<file path="config.mk">
export PLATFORM = ihp-sg13g2
export DESIGN_NAME = hpb_cfg_decoder
export DESIGN_NICKNAME = d
export VERILOG_FILES = /design/src/rtl/hpb_cfg_decoder.sv
export SDC_FILE = /design/constraint.sdc
export NUM_CORES = 1
export LEC_CHECK = 0
export ABC_CLOCK_PERIOD_IN_PS = 7420
export BUFFER_PORTS_ARGS = -buffer_cell sg13g2_buf_2
export CAP_MARGIN = 20
export CORE_ASPECT_RATIO = 1.25
export CORE_MARGIN = 22
export CORE_UTILIZATION = 35
export CTS_CLUSTER_DIAMETER = 50
export DETAILED_ROUTE_END_ITERATION = 8
export SKIP_CTS_REPAIR_TIMING = 1
export SKIP_LAST_GASP = 1
export SYNTH_ARGS = -nofsm -noshare
export SYNTH_HDL_FRONTEND = slang
export SYNTH_SLANG_ARGS = --single-unit
</file>
<file path="constraint.sdc">
create_clock -name clk -period 7.42 [get_ports clk]
set_clock_uncertainty 0.05 [all_clocks]
set_input_delay 0.742 -clock clk [delete_from_list [all_inputs] [get_ports clk]]
set_output_delay 0.742 -clock clk [all_outputs]
set_load 0.03 [all_outputs]
</file>
<file path="src/rtl/hpb_cfg_decoder.sv">
`default_nettype none
// ============================================================================
// Module   : hpb_cfg_decoder
// Brief    : Decodes the core-clock host configuration stream into strategy
//            rule-table writes, a global strategy enable and command/error
//            counters. Multi-beat command FSM with table backpressure and a
//            bulk table clear.
// Revision : 1.0 - initial release
// ============================================================================
module hpb_cfg_decoder #(
  parameter int CFG_W     = 64,
  parameter int NUM_RULES = 16,
  parameter int IDX_W     = $clog2(NUM_RULES)
) (
  input  logic             clk,
  input  logic             reset,
  input  logic             in_config_valid,
  input  logic [CFG_W-1:0] in_config_data,
  output logic             in_config_accept,
  output logic             rule_wr_en,
  input  logic             rule_wr_ready,
  output logic [IDX_W-1:0] rule_wr_idx,
  output logic [63:0]      rule_wr_symbol,
  output logic [31:0]      rule_wr_price,
  output logic [15:0]      rule_wr_volume,
  output logic             global_enable,
  output logic [15:0]      cmd_cnt,
  output logic [15:0]      err_cnt
);

  localparam logic [7:0]       C_OP_WRITE  = 8'h01;
  localparam logic [7:0]       C_OP_ENABLE = 8'h02;
  localparam logic [7:0]       C_OP_CLEAR  = 8'h03;
  // Header index is a full 8-bit field; compare it against the depth in 9 bits
  // so a depth of 256 still works.
  localparam logic [8:0]       C_DEPTH     = 9'(NUM_RULES);
  localparam logic [IDX_W-1:0] C_LAST_IDX  = IDX_W'(NUM_RULES - 1);

  typedef enum logic [1:0] {
    S_IDLE    = 2'd0,
    S_PAYLOAD = 2'd1,
    S_WRITE   = 2'd2,
    S_CLEAR   = 2'd3
  } state_t;

  state_t           state_q, state_d;
  logic [7:0]       hdr_idx_q, hdr_idx_d;
  logic [15:0]      hdr_vol_q, hdr_vol_d;
  logic [31:0]      hdr_price_q, hdr_price_d;
  logic [IDX_W-1:0] clr_cnt_q, clr_cnt_d;
  logic             accept_q, accept_d;
  logic             wr_en_q, wr_en_d;
  logic [IDX_W-1:0] wr_idx_q, wr_idx_d;
  logic [63:0]      wr_sym_q, wr_sym_d;
  logic [31:0]      wr_price_q, wr_price_d;
  logic [15:0]      wr_vol_q, wr_vol_d;
  logic             ge_q, ge_d;
  logic [15:0]      cmd_q, cmd_d;
  logic [15:0]      err_q, err_d;
  logic             cmd_inc;
  logic             err_inc;

  logic             w_beat;
  logic             w_hs;
  logic [7:0]       w_op;

  assign w_beat = in_config_valid && accept_q;
  assign w_hs   = wr_en_q && rule_wr_ready;
  assign w_op   = in_config_data[63:56];

  // Next-state, datapath and counter-event decode for the command FSM.
  always_comb begin
    state_d     = state_q;
    hdr_idx_d   = hdr_idx_q;
    hdr_vol_d   = hdr_vol_q;
    hdr_price_d = hdr_price_q;
    clr_cnt_d   = clr_cnt_q;
    wr_idx_d    = wr_idx_q;
    wr_sym_d    = wr_sym_q;
    wr_price_d  = wr_price_q;
    wr_vol_d    = wr_vol_q;
    ge_d        = ge_q;
    cmd_inc     = 1'b0;
    err_inc     = 1'b0;

    case (state_q)
      S_IDLE: begin
        if (w_beat) begin
          case (w_op)
            C_OP_WRITE: begin
              hdr_idx_d   = in_config_data[55:48];
              hdr_vol_d   = in_config_data[47:32];
              hdr_price_d = in_config_data[31:0];
              state_d     = S_PAYLOAD;
            end
            C_OP_ENABLE: begin
              ge_d    = in_config_data[0];
              cmd_inc = 1'b1;
            end
            C_OP_CLEAR: begin
              clr_cnt_d  = '0;
              wr_idx_d   = '0;
              wr_sym_d   = '0;
              wr_price_d = '0;
              wr_vol_d   = '0;
              state_d    = S_CLEAR;
            end
            default: err_inc = 1'b1;
          endcase
        end
      end
      S_PAYLOAD: begin
        if (w_beat) begin
          if ({1'b0, hdr_idx_q} < C_DEPTH) begin
            wr_idx_d   = hdr_idx_q[IDX_W-1:0];
            wr_sym_d   = in_config_data[63:0];
            wr_price_d = hdr_price_q;
            wr_vol_d   = hdr_vol_q;
            state_d    = S_WRITE;
          end else begin
            // Out-of-range index: payload swallowed, nothing written.
            err_inc = 1'b1;
            state_d = S_IDLE;
          end
        end
      end
      S_WRITE: begin
        if (w_hs) begin
          cmd_inc = 1'b1;
          state_d = S_IDLE;
        end
      end
      S_CLEAR: begin
        if (w_hs) begin
          if (clr_cnt_q == C_LAST_IDX) begin
            cmd_inc = 1'b1;
            state_d = S_IDLE;
          end else begin
            clr_cnt_d = clr_cnt_q + 1'b1;
            wr_idx_d  = clr_cnt_q + 1'b1;
          end
        end
      end
      default: state_d = S_IDLE;
    endcase

    // Handshake outputs are registered copies of the next state.
    accept_d = (state_d == S_IDLE) || (state_d == S_PAYLOAD);
    wr_en_d  = (state_d == S_WRITE) || (state_d == S_CLEAR);

    cmd_d = cmd_q + {15'd0, cmd_inc};
    err_d = (err_inc && (err_q != 16'hFFFF)) ? err_q + 16'd1 : err_q;
  end

  // State, datapath and counter registers; async reset abandons any command.
  always_ff @(posedge clk or posedge reset) begin
    if (reset) begin
      state_q     <= S_IDLE;
      hdr_idx_q   <= '0;
      hdr_vol_q   <= '0;
      hdr_price_q <= '0;
      clr_cnt_q   <= '0;
      accept_q    <= 1'b0;
      wr_en_q     <= 1'b0;
      wr_idx_q    <= '0;
      wr_sym_q    <= '0;
      wr_price_q  <= '0;
      wr_vol_q    <= '0;
      ge_q        <= 1'b0;
      cmd_q       <= '0;
      err_q       <= '0;
    end else begin
      state_q     <= state_d;
      hdr_idx_q   <= hdr_idx_d;
      hdr_vol_q   <= hdr_vol_d;
      hdr_price_q <= hdr_price_d;
      clr_cnt_q   <= clr_cnt_d;
      accept_q    <= accept_d;
      wr_en_q     <= wr_en_d;
      wr_idx_q    <= wr_idx_d;
      wr_sym_q    <= wr_sym_d;
      wr_price_q  <= wr_price_d;
      wr_vol_q    <= wr_vol_d;
      ge_q        <= ge_d;
      cmd_q       <= cmd_d;
      err_q       <= err_d;
    end
  end

  assign in_config_accept = accept_q;
  assign rule_wr_en       = wr_en_q;
  assign rule_wr_idx      = wr_idx_q;
  assign rule_wr_symbol   = wr_sym_q;
  assign rule_wr_price    = wr_price_q;
  assign rule_wr_volume   = wr_vol_q;
  assign global_enable    = ge_q;
  assign cmd_cnt          = cmd_q;
  assign err_cnt          = err_q;

endmodule
`default_nettype wire

</file>
==> results.py, run 1 <==
metrics = {
    "yosys": {
        "synthTopCellsByArea": "dfrbpq_1, nand2_1, mux2_1",
        "ys_warn_count": 1,
        "synth_cell_type_count": 32,
        "synthesis.nets": 910,
        "synthFlopType": "dfrbpq_1",
        "syn_inst": 842,
        "yosys.area.top_type_share": 0.622,
        "syn_area_mm2": 0.0167,
        "yosysMostFrequentCell": "nand2_1",
        "synthTopCellsByCount": "nand2_1, dfrbpq_1, o21ai_1, mux2_1",
        "yosysTopAreaCell": "dfrbpq_1",
        "yosysSeqAreaShare": 0.622,
        "avgSynthCellArea_um2": 19.8,
        "ys_seq_elements": 212,
    },
    "placement": {
        "place_ws_ns": 4.36,
        "place.gp.congestion": 0.557,
        "hpwl_mm": 28.0,
        "port_buffers": 218,
    },
    "drt": {
        "wl_metal2_mm": 19.6,
        "wl_metal3_mm": 15.6,
        "routed_wl_mm": 35.5,
        "final_antenna_net_count": 0,
        "avgRoutedWirePerCell_um": 30.6,
        "viasPerCell": 5.84,
        "vias": 6759,
        "drt_first_pass_iters": 4,
        "wl_metal4_um": 295,
        "initialDrtViolationCount": 301,
        "drc_errors": 0,
    },
    "global_routing": {
        "grt_pass1_vias": 7279,
        "antenna_found_initial": 0,
        "grt_max_degree": 9,
        "grt_pass1_wl_mm": 53.3,
        "track_usage": 0.0668,
        "gr-total-overflow": 0,
    },
    "timing": {
        "max-slew-margin-rel": 0.841,
        "min_period_ns": 2.77,
        "drv_slew": 0,
        "whs_ns": 0.228,
        "finalSetupTns_ns": 0,
        "worst_pin_slew_ns": 0.399,
        "setup-violations-final": 0,
        "final-hold-violation-count": 0,
        "fmax_ghz": 0.361,
        "fin_crit_sh": 0.373,
        "drv_fanout": 0,
        "setup_ws_ns": 4.65,
        "grt_setup_unrepaired": "no",
    },
    "worst_setup_path": {
        "start_kind": "input port",
        "worstSetupEndpointType": "register",
        "path_common_cell": "buf_1",
        "max_stage_delay_ns": 0.25,
        "cp.required_ns": 7.52,
        "reg2reg_depth": 12,
        "path_max_fanout": 8,
        "path_class": "input port to register",
        "path_cells": "buf_2 > or4_1 > nor4_2 > a21oi_1 > buf_1 > buf_1 > buf_1 > buf_1 > buf_1 > buf_1 > buf_1 > nand2_1 > o21ai_1",
        "cp_data_arrival_time_ns": 2.87,
        "critPathSlowestCell": "a21oi_1",
    },
    "clock_network": {
        "htreeDepth": 3,
        "cts_sinks": 212,
        "ctsLongestPathBuffers": 3,
        "clk_pin_slew_ns": 0.02,
        "ctsRootBufferMaster": "buf_8",
        "cts_tree": "built",
        "cts_buffers": 41,
        "clkLatencyLatePin_ns": 0.29,
    },
    "die": {
        "start_util": 0.354,
        "die_w_um": 239,
        "dieArea_mm2": 0.0690,
        "nWellTaps": 0,
        "coreArea_mm2": 0.0471,
        "io_pins": 219,
        "die_h_um": 288,
        "row_count": 64,
    },
    "worst_hold_path": {
        "min_path_type": "register to register",
        "hold_path_depth": 2,
    },
    "job": {
        "maxCapViolCount": 0,
    },
    "power_and_ir_drop": {
        "total_power_mw": 3.63,
        "power_density_mw_per_mm2": 176,
        "p_leak_nw": 1790,
        "ir_drop_v": 0.00766,
    },
    "final_layout": {
        "drive_above_1_share": 0.247,
        "num_antenna_cells": 0,
        "area_growth_pct": 24.0,
        "fin_nets": 1212,
    },
    "run_status": {
        "status": "completed",
    },
}
-- critical path: cells and delay by family --
| kind | cells | cell delay, ns |
|---|---|---|
| buf+inv | 8 | 1.49 |
| compound gates | 2 | 0.30 |
| simple gates | 3 | 0.34 |
-- where the power goes --
part / internal [mW] / total, mW / switching (mW)
registers: 1.84 / 1.92 / 0.0838
clock network: 0.835 / 1.21 / 0.378
logic: 0.173 / 0.497 / 0.324
-- path summary, 6_finish.rpt --
path	startpoint	endpoint	slack, ns
max in group asynchronous	reset	hdr_price_q[6]$_DFFE_PP0P_	4.98
hold / removal	rule_wr_symbol[20]$_DFFE_PP0P_	rule_wr_symbol[20]$_DFFE_PP0P_	0.23
min in group asynchronous	reset	cmd_cnt[1]$_DFF_PP0_	0.78
setup reg to reg	state_q[1]$_DFF_PP0_	rule_wr_volume[5]$_DFFE_PP0P_	4.97
hold reg to reg	rule_wr_symbol[20]$_DFFE_PP0P_	rule_wr_symbol[20]$_DFFE_PP0P_	0.23
setup / recovery	in_config_data[63]	rule_wr_volume[5]$_DFFE_PP0P_	4.65
-- placed cells by master, fill, tap and decap left out, types with 5 or more instances in the layout --
cell type	count
nand2_1	243
nand3_1	12
nor3_2	6
o21ai_1	117
buf_16	35
xnor2_1	12
dfrbpq_1	212
nor4_2	7
buf_2	218
nor2_1	12
buf_1	102
mux2_1	64
nor3_1	10
buf_8	15
inv_1	16
a21oi_1	11
xor2_1	18
nand4_1	8
nor4_1	5
nand2b_1	6
-- per-stage QoR --
| stage | util | area, µm² | cells |
|---|---|---|---|
| CTS | 0.439 | 20700 | 1158 |
| global placement | 0.397 | 18700 | 1101 |
| global route | 0.439 | 20700 | 1158 |
| floorplan | - | 16700 | 842 |
| detailed placement | 0.397 | 18700 | 1101 |
| finish | 0.439 | 20700 | 1158 |
-- routing by layer --
layer | share of wire | global-route usage | vias to the layer above
Metal1 | - | - | 3603
Metal3 | 0.44 | 0.105 | 54
Metal2 | 0.55 | 0.169 | 3100
Metal5 | 0.000028 | 0 | -
Metal4 | 0.0083 | 0 | 2
-- kinds of logic after synthesis --
group           count (synthesis)  share of synthesized area
compound gates                131                     0.0717
xor+xnor                       30                     0.0261
buf+inv                        73                     0.0455
flops                         212                      0.622
mux                            64                     0.0696
simple gates                  332                      0.165
-- layout make-up --
cell class              count  area (µm²)
clock inverters             7        43.5
flip-flops and latches    212       10400
fillers                  2777       26400
multi-input cells         557        5550
inverters                  12        65.3
clock buffers              50        1940
repair buffers            320        2720
-- registers in the layout, indices dropped and copies added (netlist names) --
signal / flops
clr_cnt_q: 4
hdr_vol_q: 16
rule_wr_idx: 4
rule_wr_price: 32
err_cnt: 16
rule_wr_symbol: 64
in_config_accept: 1
rule_wr_volume: 16
cmd_cnt: 16
global_enable: 1
hdr_idx_q: 8
hdr_price_q: 32
state_q: 2
No activity file was read; power rests on OpenSTA's default activity.
==> run 2: changes to the inputs <==
Settings changed: ABC_CLOCK_PERIOD_IN_PS 7420 to 2300.
Clock period 7.42 ns to 2.3 ns, I/O delays scaled along.
==> results.py, run 2 (synthesized netlist as in run 1, its figures left out) <==
metrics = {
    "global_routing": {
        "grt_pass1_wl_mm": 52.9,
        "grt_max_degree": 9,
        "grt_pass1_vias": 7276,
        "antenna_found_initial": 0,
        "gr-total-overflow": 0,
        "track_usage": 0.0663,
    },
    "placement": {
        "place.gp.congestion": 0.552,
        "hpwl_mm": 27.6,
        "port_buffers": 218,
    },
    "worst_setup_path": {
        "path_cells": "nand3b_1 > nor3_2 > a22oi_1 > buf_2 > buf_1 > nor3_1 > xor2_1",
        "worstSetupEndpointType": "register",
        "worst-path-buf-inv": 2,
        "start_kind": "register",
        "cp_top_family": "simple AND/OR/NAND/NOR gates",
        "cp.required_ns": 2.41,
        "r2r_slack_ns": 0.52,
        "critPathSlowestCell": "nand3b_1",
        "path_max_fanout": 7,
        "path_class": "register to register",
        "max_stage_delay_ns": 0.30,
        "cp_data_arrival_time_ns": 1.89,
    },
    "clock_network": {
        "clkLatencyLatePin_ns": 0.29,
        "htreeDepth": 3,
        "ctsRootBufferMaster": "buf_8",
        "cts_sinks": 212,
        "clk_pin_slew_ns": 0.02,
        "cts_buffers": 41,
        "cts_tree": "built",
        "ctsLongestPathBuffers": 3,
    },
    "power_and_ir_drop": {
        "power_density_mw_per_mm2": 557,
        "pwr-share-comb": 0.138,
        "seq_power_share": 0.535,
        "ir_drop_v": 0.00631,
        "switching_share": 0.216,
        "pwr-share-clk": 0.328,
        "total_power_mw": 11.6,
        "switchingPower_mw": 2.50,
        "p_leak_nw": 1790,
        "intPower_mw": 9.10,
    },
    "die": {
        "die_w_um": 239,
        "die_h_um": 288,
        "start_util": 0.354,
        "io_pins": 219,
        "nWellTaps": 0,
        "row_count": 64,
        "dieArea_mm2": 0.0690,
        "coreArea_mm2": 0.0471,
    },
    "timing": {
        "drv_fanout": 0,
        "max-slew-margin-rel": 0.794,
        "worst_pin_slew_ns": 0.518,
        "drv_slew": 0,
        "setup-violations-final": 0,
        "min_period_ns": 1.78,
        "fin_crit_sh": 0.775,
        "grt_setup_unrepaired": "no",
        "final-hold-violation-count": 0,
        "fmax_ghz": 0.561,
        "finalSetupTns_ns": 0,
    },
    "final_layout": {
        "drive_above_1_share": 0.261,
        "nFillCells": 2754,
        "num_antenna_cells": 0,
        "area_growth_pct": 24.8,
        "final_cell_mix": "nand2_1, buf_2, dfrbpq_1",
        "final_common_cell": "nand2_1",
        "fin_nets": 1226,
        "largest_register_ffs": 64,
    },
    "job": {
        "maxCapViolCount": 0,
    },
    "drt": {
        "drc_errors": 0,
        "initialDrtViolationCount": 279,
        "avgRoutedWirePerCell_um": 29.7,
        "drt_first_pass_iters": 4,
        "vias": 6704,
        "routed_wl_mm": 34.8,
        "final_antenna_net_count": 0,
        "viasPerCell": 5.72,
    },
    "worst_hold_path": {
        "min_path_type": "input port to register",
    },
    "run_status": {
        "status": "completed",
    },
}
run 2: cell types whose count changed in the layout (fill, tap and decap cells not counted):
| cell | previous run | this run |
|---|---|---|
| inv_4 | 0 | 1 |
| buf_4 | 0 | 3 |
| inv_2 | 3 | 6 |
| buf_2 | 218 | 233 |
| buf_8 | 15 | 13 |
| buf_1 | 102 | 97 |
run 2: cell type report:
cell class                      instances  area [µm²]  share of cell area
Timing Repair Buffer                  334        2880               0.138
Multi-Input combinational cell        557        5550               0.266
Sequential cell                       212       10400               0.499
Clock buffer                           47        1870              0.0898
Inverter                               12        70.8             0.00340
Clock inverter                         11        70.8             0.00340
run 2: through the flow:
| step | area [µm²] | hold slack (ns) | util | cells | worst slack [ns] |
|---|---|---|---|---|---|
| final | 20800 | 0.0620 | 0.442 | 1173 | 0.517 |
| after global routing | 20800 | 0.0230 | 0.442 | 1173 | 0.431 |
| after CTS | 20800 | 0.0380 | 0.442 | 1173 | 0.494 |
| after detailed placement | 18900 | 0.224 | 0.401 | 1115 | 0.369 |
| after global placement | 18900 | 0.221 | 0.401 | 1115 | 0.484 |
| after floorplan | 16700 | 0.222 | - | 842 | 0.881 |
run 2: power by group through the flow:
stage	combinational, mW	sequential [mW]	clock [mW]
floorplan	0.416	6.74	0
global placement	1.61	6.24	0
detailed placement	1.63	6.25	0
CTS	1.63	6.22	3.85
global route	1.74	6.27	4.00
finish	1.60	6.21	3.80
run 2: worst register-to-register path, stage by stage, from the launching register on:
cell and delay [ns]:
dfrbpq_1 0.19, nand3b_1 0.30, nor3_2 0.23, a22oi_1 0.26
buf_2 0.20, buf_1 0.16, nor3_1 0.15, xor2_1 0.12
run 2: final timing paths:
| path | end | cells past startpoint | from |
|---|---|---|---|
| min in group asynchronous | hdr_idx_q[5]$_DFFE_PP0P_ | 3 | reset |
| max in group asynchronous | cmd_cnt[11]$_DFF_PP0_ | 5 | reset |
| worst max-delay path | cmd_cnt[6]$_DFF_PP0_ | 7 | state_q[1]$_DFF_PP0_ |
| worst min register to register | rule_wr_symbol[13]$_DFFE_PP0P_ | 2 | rule_wr_symbol[13]$_DFFE_PP0P_ |
| worst max register to register | cmd_cnt[6]$_DFF_PP0_ | 7 | state_q[1]$_DFF_PP0_ |
| worst min-delay path | rule_wr_symbol[40]$_DFFE_PP0P_ | 3 | in_config_data[40] |
run 2: per-layer routing:
metal,up-vias,global-route usage,wire length [µm]
Metal4,0,0,249
Metal5,-,0,0
Metal1,3632,-,-
Metal3,33,0.104,15200
Metal2,3039,0.167,19300
==> run 3: changes to the inputs <==
Settings changed: ABC_CLOCK_PERIOD_IN_PS 2300 to 1810.
Clock period 2.3 ns to 1.81 ns, I/O delays scaled along.
==> results.py, run 3 (synthesized netlist as in run 1, its figures left out) <==
metrics = {
    "run_status": {
        "status": "completed",
    },
    "worst_hold_path": {
        "min_path_type": "input port to register",
        "worst_hold_startpoint": "in_config_data[54]",
        "worstHoldEndpoint": "rule_wr_symbol[54]$_DFFE_PP0P_",
        "hold_path_depth": 3,
    },
    "timing": {
        "fin_crit_sh": 0.879,
        "final-hold-violation-count": 0,
        "finalSetupTns_ns": 0,
        "whs_ns": 0.0185,
        "setup-violations-final": 0,
        "worst_pin_slew_ns": 0.330,
        "drv_fanout": 0,
        "max-slew-margin-rel": 0.868,
        "drv_slew": 0,
        "fmax_ghz": 0.628,
        "grt_setup_unrepaired": "no",
        "min_period_ns": 1.59,
    },
    "clock_network": {
        "cts_sinks": 212,
        "ctsRootBufferMaster": "buf_8",
        "clkLatencyLatePin_ns": 0.29,
        "ctsLongestPathBuffers": 3,
        "htreeDepth": 3,
        "cts_tree": "built",
        "cts_buffers": 40,
        "clk_pin_slew_ns": 0.02,
    },
    "die": {
        "row_count": 64,
        "die_h_um": 288,
        "dieArea_mm2": 0.0690,
        "io_pins": 219,
        "die_w_um": 239,
        "coreArea_mm2": 0.0471,
        "start_util": 0.354,
        "nWellTaps": 0,
    },
    "worst_setup_path": {
        "r2r_slack_ns": 0.28,
        "path_common_cell": "buf_2",
        "cp_top_family": "buffers and inverters",
        "worstSetupEndpointType": "register",
        "worst-path-buf-inv": 5,
        "path_cells": "dlygate4sd3_1 > buf_2 > or2_1 > nor2_1 > nand4_1 > buf_4 > buf_8 > buf_2 > mux2_1",
        "rr_endpoint": "rule_wr_symbol[47]$_DFFE_PP0P_",
        "path_class": "input port to register",
        "start_kind": "input port",
        "critPathSlowestCell": "dlygate4sd3_1",
        "max_stage_delay_ns": 0.37,
        "reg2reg_depth": 6,
        "timing.rr.start": "state_q[0]$_DFF_PP0_",
        "cp.required_ns": 1.93,
        "cp_data_arrival_time_ns": 1.71,
        "path_max_fanout": 8,
    },
    "drt": {
        "drc_errors": 0,
        "initialDrtViolationCount": 273,
        "highest_layer": "Metal4",
        "routed_wl_mm": 35.0,
        "wl_metal3_mm": 15.4,
        "vias": 6871,
        "wl_metal4_um": 416,
        "avgRoutedWirePerCell_um": 29.3,
        "drt_first_pass_iters": 4,
        "final_antenna_net_count": 0,
        "viasPerCell": 5.75,
        "wl_metal2_mm": 19.1,
    },
    "power_and_ir_drop": {
        "switching_share": 0.216,
        "switchingPower_mw": 3.19,
        "p_leak_nw": 1770,
        "pwr-share-clk": 0.325,
        "ir_drop_v": 0.0288,
        "pwr-share-comb": 0.140,
        "seq_power_share": 0.535,
        "intPower_mw": 11.5,
        "power_density_mw_per_mm2": 696,
    },
    "placement": {
        "dpl-instance-area_mm2": 0.0190,
        "place.gp.congestion": 0.551,
        "hpwl_mm": 27.5,
        "port_buffers": 218,
    },
    "global_routing": {
        "grt_max_degree": 9,
        "gr-total-overflow": 0,
        "grt_pass1_wl_mm": 52.9,
        "grt_pass1_vias": 7320,
        "antenna_found_initial": 0,
        "track_usage": 0.0661,
    },
    "final_layout": {
        "fin_nets": 1253,
        "final_cell_mix": "nand2_1, buf_2, dfrbpq_1",
        "area_growth_pct": 26.9,
        "num_antenna_cells": 0,
        "fin_area_mm2": 0.0212,
        "final_common_cell": "nand2_1",
        "drive_above_1_share": 0.249,
        "largest_register_ffs": 64,
        "final_core_util": 0.449,
    },
    "job": {
        "maxCapViolCount": 0,
    },
}
run 3: cell types whose count changed in the layout (fill, tap and decap cells not counted):
cell           delta
buf_4             +1
inv_1             -3
dlygate4sd3_1    +20
buf_1            +14
inv_4             +2
inv_2             -4
buf_2             -8
run 3: cell type report:
type | instances | area (µm²)
clock buffer | 46 | 1850
clock inverter | 6 | 47.2
fill | 2737 | 26000
inverter | 12 | 70.8
multi-input combinational | 557 | 5550
sequential | 212 | 10400
timing repair buffer | 362 | 3280
run 3: power groups by stage:
| stage | sequential, mW | combinational, mW | clock (mW) |
|---|---|---|---|
| 3_3_place_gp | 7.92 | 2.05 | 0 |
| 2_1_floorplan | 8.57 | 0.529 | 0 |
| 4_1_cts | 7.90 | 2.07 | 4.85 |
| 5_1_grt | 7.96 | 2.23 | 5.04 |
| 3_5_place_dp | 7.94 | 2.07 | 0 |
| 6_report | 7.89 | 2.06 | 4.79 |
run 3: per-layer routing:
metal / track usage / vias to the layer above
Metal1: - / 3678
Metal2: 0.165 / 3133
Metal3: 0.105 / 60
Metal4: 0 / 0
Metal5: 0 / -
run 3: how the worst max path moves through the flow:
stage | start | end | slack [ns] | cells past startpoint
finish | in_config_data[59] | hdr_vol_q[2]$_DFFE_PP0P_ | 0.22 | 9
global route | in_config_data[59] | hdr_vol_q[2]$_DFFE_PP0P_ | 0.05 | 9
detailed placement | in_config_data[62] | hdr_vol_q[3]$_DFFE_PP0P_ | 0.07 | 8
floorplan | reset | clr_cnt_q[0]$_DFFE_PP0P_ | 0.44 | 1
global placement | in_config_data[62] | hdr_vol_q[2]$_DFFE_PP0P_ | 0.06 | 8
CTS | state_q[0]$_DFF_PP0_ | rule_wr_symbol[47]$_DFFE_PP0P_ | 0.21 | 6
run 3: through the flow:
| step | worst slack (ns) | std cells | power (mW) |
|---|---|---|---|
| 2_1_floorplan | 0.440 | 842 | 9.09 |
| 3_3_place_gp | 0.0649 | 1123 | 9.97 |
| 3_5_place_dp | 0.0720 | 1123 | 10.0 |
| 4_1_cts | 0.214 | 1175 | 14.8 |
| 5_1_grt | 0.0460 | 1195 | 15.2 |
| 6_report | 0.218 | 1195 | 14.7 |
run 3: worst reg2reg max path, stage by stage, from the launching register on:
cell and delay, ns:
dfrbpq_1 0.25, nor2b_1 0.18, buf_1 0.24, buf_1 0.25, buf_1 0.24, nand2_1 0.09, o21ai_1 0.10
